--- config.mk ---
export PLATFORM = asap7
export DESIGN_NAME = ring_link
export DESIGN_NICKNAME = d
export VERILOG_FILES = /design/src/rtl/ring_link.sv
export SDC_FILE = /design/constraint.sdc
export NUM_CORES = 1
export LEC_CHECK = 0
export CELL_PAD_IN_SITES_DETAIL_PLACEMENT = 1
export CELL_PAD_IN_SITES_GLOBAL_PLACEMENT = 2
export CORE_ASPECT_RATIO = 0.9
export CORE_MARGIN = 1
export CORE_UTILIZATION = 42
export CORNER = WC
export CTS_BUF_LIST = BUFx8_ASAP7_75t_R BUFx16f_ASAP7_75t_R
export CTS_CLUSTER_DIAMETER = 30
export CTS_CLUSTER_SIZE = 16
export DETAILED_ROUTE_END_ITERATION = 6
export DONT_BUFFER_PORTS = 1
export PLACE_DENSITY_LB_ADDON = 0.08
export SYNTH_ARGS = -nofsm -noshare
export SYNTH_HDL_FRONTEND = slang
export SYNTH_SLANG_ARGS = --single-unit
--- constraint.sdc ---
# times in ps, capacitances in fF
create_clock -name clk_i -period 490 [get_ports clk_i]
set_clock_uncertainty 10 [all_clocks]
set_input_delay 73.5 -clock clk_i [delete_from_list [all_inputs] [get_ports clk_i]]
set_output_delay 73.5 -clock clk_i [all_outputs]
set_load 3 [all_outputs]
--- src/rtl/ring_link.sv ---
// ring_link: two independent registered elastic FIFOs closing the ring between adjacent macros,
// with per-direction delivered-beat counters and a shared busy flag.
module ring_link_fifo #(
  parameter int DataWidth = 64,
  parameter int Depth     = 2,
  parameter int CntWidth  = 16
) (
  input  logic                 clk_i,
  input  logic                 rst_ni,
  input  logic                 flush_i,
  input  logic [DataWidth-1:0] data_i,
  input  logic                 valid_i,
  output logic                 ready_o,
  output logic [DataWidth-1:0] data_o,
  output logic                 valid_o,
  input  logic                 ready_i,
  output logic [CntWidth-1:0]  beats_o,
  output logic                 nonempty_o
);
  localparam int AW = $clog2(Depth);
  localparam int CW = AW + 1;
  localparam logic [CW-1:0] FULL = CW'(Depth);
  logic [DataWidth-1:0] mem_q [Depth];
  logic [DataWidth-1:0] mem_d [Depth];
  logic [AW-1:0]        wptr_q, wptr_d, rptr_q, rptr_d;
  logic [CW-1:0]        cnt_q, cnt_d;
  logic [CntWidth-1:0]  beats_q, beats_d;
  logic                 push, pop;
  // Handshakes depend only on registered occupancy and flush, never on the far side.
  always_comb begin
    ready_o = !flush_i && cnt_q != FULL;
    valid_o = !flush_i && cnt_q != '0;
    push    = valid_i && ready_o;
    pop     = valid_o && ready_i;
    mem_d   = mem_q;
    if (push) mem_d[wptr_q] = data_i;
    wptr_d  = flush_i ? '0 : wptr_q + AW'(push);
    rptr_d  = flush_i ? '0 : rptr_q + AW'(pop);
    cnt_d   = flush_i ? '0 : cnt_q + CW'(push) - CW'(pop);
    beats_d = flush_i ? '0 : beats_q + CntWidth'(pop);
  end
  always_ff @(posedge clk_i or negedge rst_ni) begin
    if (!rst_ni) begin
      mem_q   <= '{default: '0};
      wptr_q  <= '0;
      rptr_q  <= '0;
      cnt_q   <= '0;
      beats_q <= '0;
    end else begin
      mem_q   <= mem_d;
      wptr_q  <= wptr_d;
      rptr_q  <= rptr_d;
      cnt_q   <= cnt_d;
      beats_q <= beats_d;
    end
  end
  assign data_o     = mem_q[rptr_q];
  assign beats_o    = beats_q;
  assign nonempty_o = cnt_q != '0;
endmodule

module ring_link #(
  parameter int DataWidth = 64,
  parameter int Depth     = 2,
  parameter int CntWidth  = 16
) (
  input  logic                 clk_i,
  input  logic                 rst_ni,
  input  logic                 flush_i,
  input  logic [DataWidth-1:0] a_data_i,
  input  logic                 a_valid_i,
  output logic                 a_ready_o,
  output logic [DataWidth-1:0] b_data_o,
  output logic                 b_valid_o,
  input  logic                 b_ready_i,
  input  logic [DataWidth-1:0] b_data_i,
  input  logic                 b_valid_i,
  output logic                 b_ready_o,
  output logic [DataWidth-1:0] a_data_o,
  output logic                 a_valid_o,
  input  logic                 a_ready_i,
  output logic [CntWidth-1:0]  ab_cnt_o,
  output logic [CntWidth-1:0]  ba_cnt_o,
  output logic                 busy_o
);
  logic ab_ne, ba_ne;
  ring_link_fifo #(.DataWidth(DataWidth), .Depth(Depth), .CntWidth(CntWidth)) u_ab (
    .clk_i, .rst_ni, .flush_i,
    .data_i(a_data_i), .valid_i(a_valid_i), .ready_o(a_ready_o),
    .data_o(b_data_o), .valid_o(b_valid_o), .ready_i(b_ready_i),
    .beats_o(ab_cnt_o), .nonempty_o(ab_ne)
  );
  ring_link_fifo #(.DataWidth(DataWidth), .Depth(Depth), .CntWidth(CntWidth)) u_ba (
    .clk_i, .rst_ni, .flush_i,
    .data_i(b_data_i), .valid_i(b_valid_i), .ready_o(b_ready_o),
    .data_o(a_data_o), .valid_o(a_valid_o), .ready_i(a_ready_i),
    .beats_o(ba_cnt_o), .nonempty_o(ba_ne)
  );
  assign busy_o = ab_ne || ba_ne;
endmodule

==> out/qor.yml, run 1 <==
status: "finished with violations"
violations: "negative setup slack"
placedCellCount: 1886
vias_per_cell: 6.618
arrival_ps: 415
synth_cell_types: 28
synth_area_leaders: "DFFASRHQNx1 53%, AO21x1 11%, NOR2x1 8.0%"
rrSetupSlack_ps: 14
wl_um: 5426
layout_common_cells: "481 x BUFx2, 296 x DFFASRHQNx1, 296 x TIEHIx1"
crit_chain: "BUFx6f > BUFx12f > BUFx16f > NAND2x2 > OA21x2"
final_max_slew_viol_count: 0
hold_start: "a_valid_i"
avgRoutedWirePerCell_um: 2.268
track_usage_pct: 10.16
avgSynthCellArea_um2: 0.1429
cellLeakagePower_uw: 2.744
drc: 0
worst_path_largest_cell_delay_ps: 100
path_clk_slew_ps: 21
initial_core_util_pct: 42.49
clock_latency_ps: 131
setup-violations-final: 17
timing.rr.start: "u_ba.cnt_q[0]$_DFF_PN0_"
synth_area_um2: 211.2
ios: 300
rows: 78
dp.final_hpwl_um: 3220
fin_cells: 2392
fp.dieH_um: 23.27
syn_inst: 1478
area_growth_pct: 30.68
period_minus_slack_ps: 498.3
ys_seq_area_share_pct: 53.13
finalHoldViolations: 0
relSlewSlack_pct: 34.01
critPathMaxFanout: 5
clk_path_buf_depth: 3
nNetsFinal: 2371
grt_max_degree: 297
cp-end-kind: "output port"
coreArea_um2: 497.0
overflow: 0
synth-seq-cells: 296
hold_class: "in -> reg"
drive_gt1_share_pct: 38.10
cts_sinks: 296
dieWidth_um: 25.64
final_antenna_net_count: 0
tritoncts: "done"
maxCapViolations: 0
io_buffers: 0
antenna_cells: 0
grt_pass1_vias: 14839
start_kind: "flip-flop"
numCtsBuffers: 22
mostFrequentLayoutCell: "BUFx2"
h-tree-depth: 1
critPathKind: "reg -> out"
root_buffer: "BUFx8"
die_area_um2: 596.6
grt_first_pass_wirelength_um: 7876
ir_drop_uv: 2140
power.density_nw_per_um2: 6101
setup_slack_ps: -8.272
slowest_stage: "DFFASRHQNx1"
worstPathRequired_ps: 407
rsz0062_at_grt: "true"
vias: 15830
fin_crit_sh_pct: 101.7
yosysTopAreaCell: "DFFASRHQNx1"
dr.pass1.iters: 4
place.gp.congestion: 0.5614
dr.first_iter.drc_count: 305
synth_top_area_share_pct: 53.13
fmax_mhz: 2007
yosys_warnings: 1
tightest_slew_ps: 211.2
dp_slack_ps: 12.57
crit_start: "u_ba.rptr_q$_DFF_PN0_"
path summary, 6_finish.rpt:
| path | to | cells past startpoint |
|---|---|---|
| max | a_data_o[49] | 5 |
| min | u_ab.wptr_q$_DFF_PN0_ | 3 |
| max reg2reg | u_ba.mem_q[18]$_DFFE_PN0P_ | 8 |
| min reg2reg | u_ab.mem_q[51]$_DFFE_PN0P_ | 2 |
| max in group asynchronous | u_ba.mem_q[46]$_DFFE_PN0P_ | 4 |
| min in group asynchronous | u_ab.mem_q[83]$_DFFE_PN0P_ | 4 |
state kept, by name, summed over array words and instances (netlist names):
name          cells
u_ba.beats_o     16
u_ab.beats_o     16
u_ba.mem_q      128
u_ba.cnt_q        2
u_ab.mem_q      128
u_ba.wptr_q       1
u_ab.wptr_q       1
u_ab.cnt_q        2
u_ab.rptr_q       1
u_ba.rptr_q       1
repair_timing:
action,4_1_cts,5_1_grt
pin swaps,1,37
gates resized for setup,10,94
endpoints found under the setup margin,128,193
gates cloned,3,8
hold buffers,384,77
setup buffers,4,4
hold endpoints to repair,571,319
cell usage after synthesis:
| cell | n |
|---|---|
| DFFASRHQNx1 | 296 |
| AO21x1 | 258 |
| NOR2x1 | 193 |
| INVx1 | 174 |
| OA21x2 | 142 |
| NAND2x1 | 141 |
| AND2x2 | 73 |
| BUFx2 | 59 |
| BUFx3 | 34 |
| AND3x1 | 24 |
| OR3x1 | 23 |
| XNOR2x2 | 13 |
| OR2x2 | 10 |
| OR4x1 | 10 |
| OAI21x1 | 6 |
| OA211x2 | 5 |
| OR5x1 | 3 |
| BUFx6f | 2 |
| NAND3x1 | 2 |
| OR2x4 | 2 |
| AND3x2 | 1 |
| AND4x1 | 1 |
| AOI21x1 | 1 |
| INVx2 | 1 |
| OR4x2 | 1 |
| OR5x2 | 1 |
| TIEHIx1 | 1 |
| XNOR2x1 | 1 |
cells by family after synthesis:
family                 share of synthesized area (%)
AND/OR/NAND/NOR                                20.35
AO/OA/AOI/OAI                                  18.21
flip-flops                                     53.13
buffers and inverters                          7.215
XOR/XNOR                                       1.070
other                                        0.02071
metrics by stage:
step | utilization (%) | hold WS [ps] | instance area (um^2) | setup TNS, ps | total power, uW
after floorplan | - | 35.25 | 224.1 | 0 | 1080
after global placement | 45.48 | 40.85 | 226.0 | 0 | 1120
after detailed placement | 45.48 | 41.05 | 226.0 | 0 | 1126
after CTS | 52.91 | -100.4 | 263.0 | -261.1 | 1641
after global routing | 55.53 | 0.3267 | 276.0 | -650.8 | 1745
final | 55.53 | 5.333 | 276.0 | -61.78 | 1684
critical path, delay by kind of cell, from the launching register on:
kind / cells / cell delay (ps)
buffers and inverters: 3 / 115
flip-flops: 1 / 100
AO/OA/AOI/OAI: 1 / 47
AND/OR/NAND/NOR: 1 / 14
layer usage:
metal  vias up  wire (um)  part of all wire [%]  GRT usage [%]
M3         869       2669                    49          20.81
M1        5883          -                     -              -
M7           -          0                     0              0
M6           0          0                     0              0
M5           0        215                   4.0          2.326
M4         206        541                    10          3.694
M2        8872       2000                    37          23.06
where the power goes:
part	internal, uW	switching [uW]
Sequential	616	79.8
Combinational	282	270
Clock	236	196
area by class of cell:
type | count | area, um^2
Multi-Input combinational cell | 911 | 86.21
Timing Repair Buffer | 534 | 45.11
Tie cell | 296 | 12.95
Clock inverter | 1 | 0.3208
Inverter | 175 | 7.684
Fill cell | 3571 | 221.0
Tap cell | 156 | 4.549
Sequential cell | 296 | 112.2
Clock buffer | 23 | 6.940
No activity file was read; power rests on OpenSTA's default activity.
==> run 2, diff against run 1 <==
Clock period 490 ps to 510 ps, I/O delays scaled along.
==> out/qor.yml, run 2 (synthesized netlist as in run 1, its figures left out) <==
status: "completed"  # was finished with violations
tightest_slew_ps: 199.6  # was 211.2 ps
vias: 15614  # was 15830
nNetsFinal: 2366  # was 2371
rows: 78  # unchanged
drive_gt1_share_pct: 36.13  # was 38.10%
place.gp.congestion: 0.5533  # was 0.5614
dr.first_iter.drc_count: 394  # was 305
io_buffers: 0  # unchanged
fp.dieH_um: 23.27  # unchanged
drc: 0  # unchanged
critPathMaxFanout: 18  # was 5
root_buffer: "BUFx8"  # unchanged
clock_latency_ps: 132  # was 131 ps
cp-end-kind: "output port"  # unchanged
numCtsBuffers: 22  # unchanged
vias_per_cell: 6.541  # was 6.618
tritoncts: "done"  # unchanged
power.density_nw_per_um2: 5869  # was 6101 nW/um^2
start_kind: "flip-flop"  # unchanged
busiest_layer: "M2"  # unchanged
h-tree-depth: 1  # unchanged
fmax_mhz: 2016
hold_start: "b_valid_i"  # was a_valid_i
path_clk_slew_ps: 21  # about the same
maxCapViolations: 0  # unchanged
hold_class: "in -> reg"  # unchanged
crit_chain: "BUFx6f > BUFx4f > NAND2x1 > OA21x2"  # was BUFx6f > BUFx12f > BUFx16f > NAND2x2 > OA21x2
final_antenna_net_count: 0  # unchanged
critPathKind: "reg -> out"  # unchanged
slowest_stage: "DFFASRHQNx1"  # unchanged
reg_top3: "u_ab.mem_q x128, u_ba.mem_q x128"  # unchanged
die_area_um2: 596.6  # unchanged
dp_slack_ps: 25.88  # was 12.57 ps
grt_first_pass_wirelength_um: 7770  # was 7876 um
worst_path_largest_cell_delay_ps: 104  # was 100 ps
dr.pass1.iters: 4  # unchanged
wl_um: 5194  # was 5426 um
ios: 300  # unchanged
area_growth_pct: 28.02  # was 30.68%
coreArea_um2: 497.0  # unchanged
grt_util_m3_pct: 20.38  # was 20.81%
hold_ws_ps: 9.219  # was 5.333 ps
grt_pass1_vias: 14678  # was 14839
final_max_slew_viol_count: 0  # unchanged
grt.m4_usage_pct: 3.268  # was 3.694%
setup-violations-final: 0  # was 17
relSlewSlack_pct: 37.63  # was 34.01%
antenna_cells: 0  # unchanged
cts_sinks: 296  # unchanged
arrival_ps: 410  # was 415 ps
m4WireLength_um: 489  # was 541 um
cellLeakagePower_uw: 2.610  # was 2.744 uW
dieWidth_um: 25.64  # unchanged
m2_usage_pct: 23.08  # was 23.06%
clk_path_buf_depth: 3  # unchanged
worstPathRequired_ps: 424  # was 407 ps
track_usage_pct: 10.04  # was 10.16%
rsz0062_at_grt: "true"  # unchanged
dp.final_hpwl_um: 3257  # was 3220 um
crit_start: "u_ab.rptr_q$_DFF_PN0_"  # was u_ba.rptr_q$_DFF_PN0_
grt_max_degree: 297  # unchanged
fin_cells: 2387  # was 2392
avgRoutedWirePerCell_um: 2.176  # was 2.268 um
drt-m2-wl_um: 1972  # was 2000 um
initial_core_util_pct: 42.49  # unchanged
dr_wl_m3_um: 2496  # was 2669 um
ir_drop_uv: 2313  # was 2140 uV
finalHoldViolations: 0  # unchanged
fin_crit_sh_pct: 97.27
layout_common_cells: "493 x BUFx2, 296 x DFFASRHQNx1, 296 x TIEHIx1"  # was 481 x BUFx2, 296 x DFFASRHQNx1, 296 x TIEHIx1
mostFrequentLayoutCell: "BUFx2"  # unchanged
period_minus_slack_ps: 496.1
timing.rr.start: "u_ba.cnt_q[0]$_DFF_PN0_"  # unchanged
placedCellCount: 1887  # was 1886
overflow: 0  # unchanged
setup_slack_ps: 13.92  # was -8.272 ps
-- run 2: changes by cell type in the layout (fill, tap and decap cells not counted), moves of 2 or more --
cell     before  now
BUFx16f      24   21
BUFx4f        7    3
BUFx3         8    6
BUFx12f       9    2
NAND2x1      98  138
NAND2x2      43    3
BUFx10        5    1
BUFx2       481  493
BUFx6f       10   18
BUFx8         8    5
-- run 2: critical path: cells and delay by family, from the launching register on --
family / cells / cell delay [ps]
DFF: 1 / 104
buffers and inverters: 2 / 93
AOI/OAI and AO/OA: 1 / 46
and+or+nand+nor: 1 / 30
-- run 2: metal layers --
| metal | part of all wire [%] | up-vias |
|---|---|---|
| M7 | 0 | - |
| M6 | 0 | 0 |
| M5 | 4.5 | 0 |
| M4 | 9.4 | 209 |
| M3 | 48 | 814 |
| M2 | 38 | 8719 |
| M1 | - | 5872 |
-- run 2: metrics by stage --
step	TNS (ps)	utilization, %	cell area (um^2)	power, uW
after floorplan	0	-	224.1	1038
after global placement	0	45.54	226.3	1078
after detailed placement	0	45.54	226.3	1082
after CTS	-414.0	52.65	261.7	1569
after global routing	-6.935	54.40	270.3	1645
final	0	54.40	270.3	1587
-- run 2: worst paths after layout --
kind	cells past startpoint	slack (ps)	endpoint
max in group asynchronous	4	376	u_ab.mem_q[99]$_DFFE_PN0P_
min	3	9	u_ba.mem_q[116]$_DFFE_PN0P_
min reg2reg	2	92	u_ab.mem_q[23]$_DFFE_PN0P_
max reg2reg	9	18	u_ba.mem_q[98]$_DFFE_PN0P_
min in group asynchronous	4	18	u_ba.mem_q[57]$_DFFE_PN0P_
max	4	14	b_data_o[0]
-- run 2: power by group --
part / leakage [uW] / switching, uW / internal, uW
registers: 0.673 / 72.0 / 592
clock network: 0.153 / 189 / 227
logic: 1.78 / 251 / 253
total: 2.61 / 512 / 1070
-- run 2: cell type report --
type / instances / area, um^2
clock buffers: 23 / 6.940
clock inverters: 1 / 0.3208
fillers: 3573 / 226.6
inverters: 175 / 7.669
multi-input cells: 911 / 83.88
flip-flops and latches: 296 / 112.2
well taps: 156 / 4.549
tie cells: 296 / 12.95
repair buffers: 529 / 41.83
-- run 2: what timing repair did --
action | in CTS | in global routing
cloned | 0 | 1
pin swaps | 0 | 0
setup endpoints to repair | 99 | 144
gates resized for setup | 0 | 31
hold buffers | 384 | 85
setup buffers | 1 | 3
endpoints found under the hold margin | 564 | 298
==> run 3, diff against run 2 <==
Settings changed: CORE_MARGIN 1 to not set, CORE_UTILIZATION 42 to 38.
Clock period 510 ps to 435 ps, I/O delays scaled along.
==> out/qor.yml, run 3 (synthesized netlist as in run 1, its figures left out) <==
timing.rr.start: "u_ab.beats_o[2]$_DFF_PN0_"  # was u_ba.cnt_q[0]$_DFF_PN0_
vias_per_cell: 6.550  # was 6.541
wl_um: 5571  # was 5194 um
dieWidth_um: 26.85  # was 25.64 um
initial_core_util_pct: 38.48  # was 42.49%
place.gp.congestion: 0.5465  # was 0.5533
layout_common_cells: "453 x BUFx2, 296 x DFFASRHQNx1, 296 x TIEHIx1"  # was 493 x BUFx2, 296 x DFFASRHQNx1, 296 x TIEHIx1
ios: 300  # unchanged
die_area_um2: 654.1  # was 596.6 um^2
status: "finished with violations"  # was completed
setup-violations-final: 133  # was 0
crit_chain: "BUFx6f > BUFx12f > BUFx6f > NAND2x1 > OA21x2"  # was BUFx6f > BUFx4f > NAND2x1 > OA21x2
dp.final_hpwl_um: 3426  # was 3257 um
critPathMaxFanout: 7  # was 18
placed_cell_area_um2: 229.6  # was 226.3 um^2
pwr-share-comb_pct: 31.8  # was 31.9%
ir_drop_uv: 3007  # was 2313 uV
tritoncts: "done"  # unchanged
reg_top3: "u_ab.mem_q x128, u_ba.mem_q x128"  # unchanged
hold_class: "in -> reg"  # unchanged
power_uw: 1869  # was 1587 uW
worstPathRequired_ps: 360  # was 424 ps
slowest_stage: "DFFASRHQNx1"  # unchanged
clock_latency_ps: 130  # was 132 ps
path_clk_slew_ps: 22  # was 21 ps
switching_share_pct: 32.65  # was 32.29%
relSlewSlack_pct: 21.59  # was 37.63%
drc: 0  # unchanged
drt-m2-wl_um: 2182  # was 1972 um
grt_max_degree: 297  # unchanged
sequentialPowerShare_pct: 42.0  # was 41.9%
io_buffers: 0  # unchanged
critPathMostFrequentCell: "BUFx6f"
drive_gt1_share_pct: 38.54  # was 36.13%
grt_first_pass_wirelength_um: 8310  # was 7770 um
fmax_mhz: 2068
cts_sinks: 296  # unchanged
fp.dieH_um: 24.36  # was 23.27 um
rows: 82  # was 78
area_growth_pct: 31.82  # was 28.02%
m4WireLength_um: 465  # was 489 um
period_minus_slack_ps: 483.5
dr.pass1.iters: 4  # unchanged
placedCellCount: 1925  # was 1887
power.density_nw_per_um2: 6715  # was 5869 nW/um^2
overflow: 0  # unchanged
avgRoutedWirePerCell_um: 2.315  # was 2.176 um
fin_cells: 2406  # was 2387
tightest_slew_ps: 250.9  # was 199.6 ps
setup_slack_ps: -48.53  # was 13.92 ps
root_buffer: "BUFx8"  # unchanged
maxCapViolations: 0  # unchanged
postLayoutCoreUtil_pct: 50.73  # was 54.40%
vias: 15760  # was 15614
grt_pass1_vias: 15161  # was 14678
dr.first_iter.drc_count: 324  # was 394
final_antenna_net_count: 0  # unchanged
cp-end-kind: "output port"  # unchanged
nNetsFinal: 2377  # was 2366
track_usage_pct: 9.765  # was 10.04%
dr_wl_m3_um: 2675  # was 2496 um
finalHoldViolations: 0  # unchanged
dp_slack_ps: -22.59  # was 25.88 ps
numCtsBuffers: 22  # unchanged
cellLeakagePower_uw: 2.823  # was 2.610 uW
antenna_cells: 0  # unchanged
clk_path_buf_depth: 3  # unchanged
coreArea_um2: 548.8  # was 497.0 um^2
p_switching_uw: 610.4  # was 512.3 uW
crit_start: "u_ba.rptr_q$_DFF_PN0_"  # was u_ab.rptr_q$_DFF_PN0_
arrival_ps: 408  # was 410 ps
violations: "negative setup slack"
h-tree-depth: 1  # unchanged
critPathKind: "reg -> out"  # unchanged
fin_crit_sh_pct: 111.2
p_int_uw: 1256  # was 1072 uW
critPathBufInv: 3  # was 2
path_delay_family: "buffers and inverters"  # was flip-flops
worst_path_largest_cell_delay_ps: 92  # was 104 ps
final_max_slew_viol_count: 0  # unchanged
rsz0062_at_grt: "true"  # unchanged
design_area_um2: 278.4  # was 270.3 um^2
p_clk_share_pct: 26.2  # about the same
hold_start: "a_data_i[45]"  # was b_valid_i
mostFrequentLayoutCell: "BUFx2"  # unchanged
start_kind: "flip-flop"  # unchanged
==> run 3: path summary, 6_finish.rpt <==
kind	end	slack, ps	cells after the start
worst max-delay path	a_data_o[55]	-49	5
worst min-delay path	u_ab.mem_q[45]$_DFFE_PN0P_	7	4
worst max register to register	u_ab.beats_o[15]$_DFF_PN0_	-13	5
worst min register to register	u_ab.mem_q[53]$_DFFE_PN0P_	93	2
max in group asynchronous	u_ab.mem_q[102]$_DFFE_PN0P_	278	5
min in group asynchronous	u_ab.beats_o[2]$_DFF_PN0_	27	5
==> run 3: cell type report <==
type                            instances  area (um^2)
Clock inverter                          1       0.3208
Inverter                              175        7.771
Tie cell                              296        12.95
Clock buffer                           23        6.940
Timing Repair Buffer                  539        46.86
Multi-Input combinational cell        912        86.55
Fill cell                            3786        270.4
Tap cell                              164        4.782
Sequential cell                       296        112.2
==> run 3: routing by layer <==
layer / vias to the layer above / track usage [%] / share of wire [%]
M1: 5898 / - / -
M3: 721 / 19.97 / 48
M6: 0 / 0 / 0
M7: - / 0 / 0
M2: 8917 / 22.11 / 39
M5: 2 / 2.236 / 4.4
M4: 222 / 3.521 / 8.3
==> run 3: stage by stage <==
| stage | TNS (ps) | hold WS, ps |
|---|---|---|
| after detailed placement | -46.90 | 32.68 |
| after CTS | -5217 | -109.5 |
| final | -4794 | 7.062 |
| after floorplan | -39.58 | 27.00 |
| after global placement | -36.26 | 34.64 |
| after global routing | -7143 | 0.5937 |
==> run 3: worst register-to-register path: stages, from the launching register on <==
cell,delay (ps)
DFFASRHQNx1,92
OR4x1,73
OR4x2,89
OR5x1,77
XNOR2x2,46
AND2x2,28
==> run 3: timing repair <==
action / 4_1_cts / 5_1_grt
pin swaps: 25 / 32
setup endpoints to repair: 141 / 181
hold buffers: 395 / 18
hold endpoints to repair: 577 / 202
cloned: 11 / 8
setup buffers: 12 / 14
gates resized for setup: 94 / 58
==> run 3: power groups by stage <==
stage / logic [uW] / registers [uW] / clock network (uW)
2_1_floorplan: 438 / 779 / 0
3_3_place_gp: 483 / 786 / 0
3_5_place_dp: 487 / 787 / 0
4_1_cts: 565 / 782 / 499
5_1_grt: 630 / 793 / 519
6_report: 595 / 785 / 489
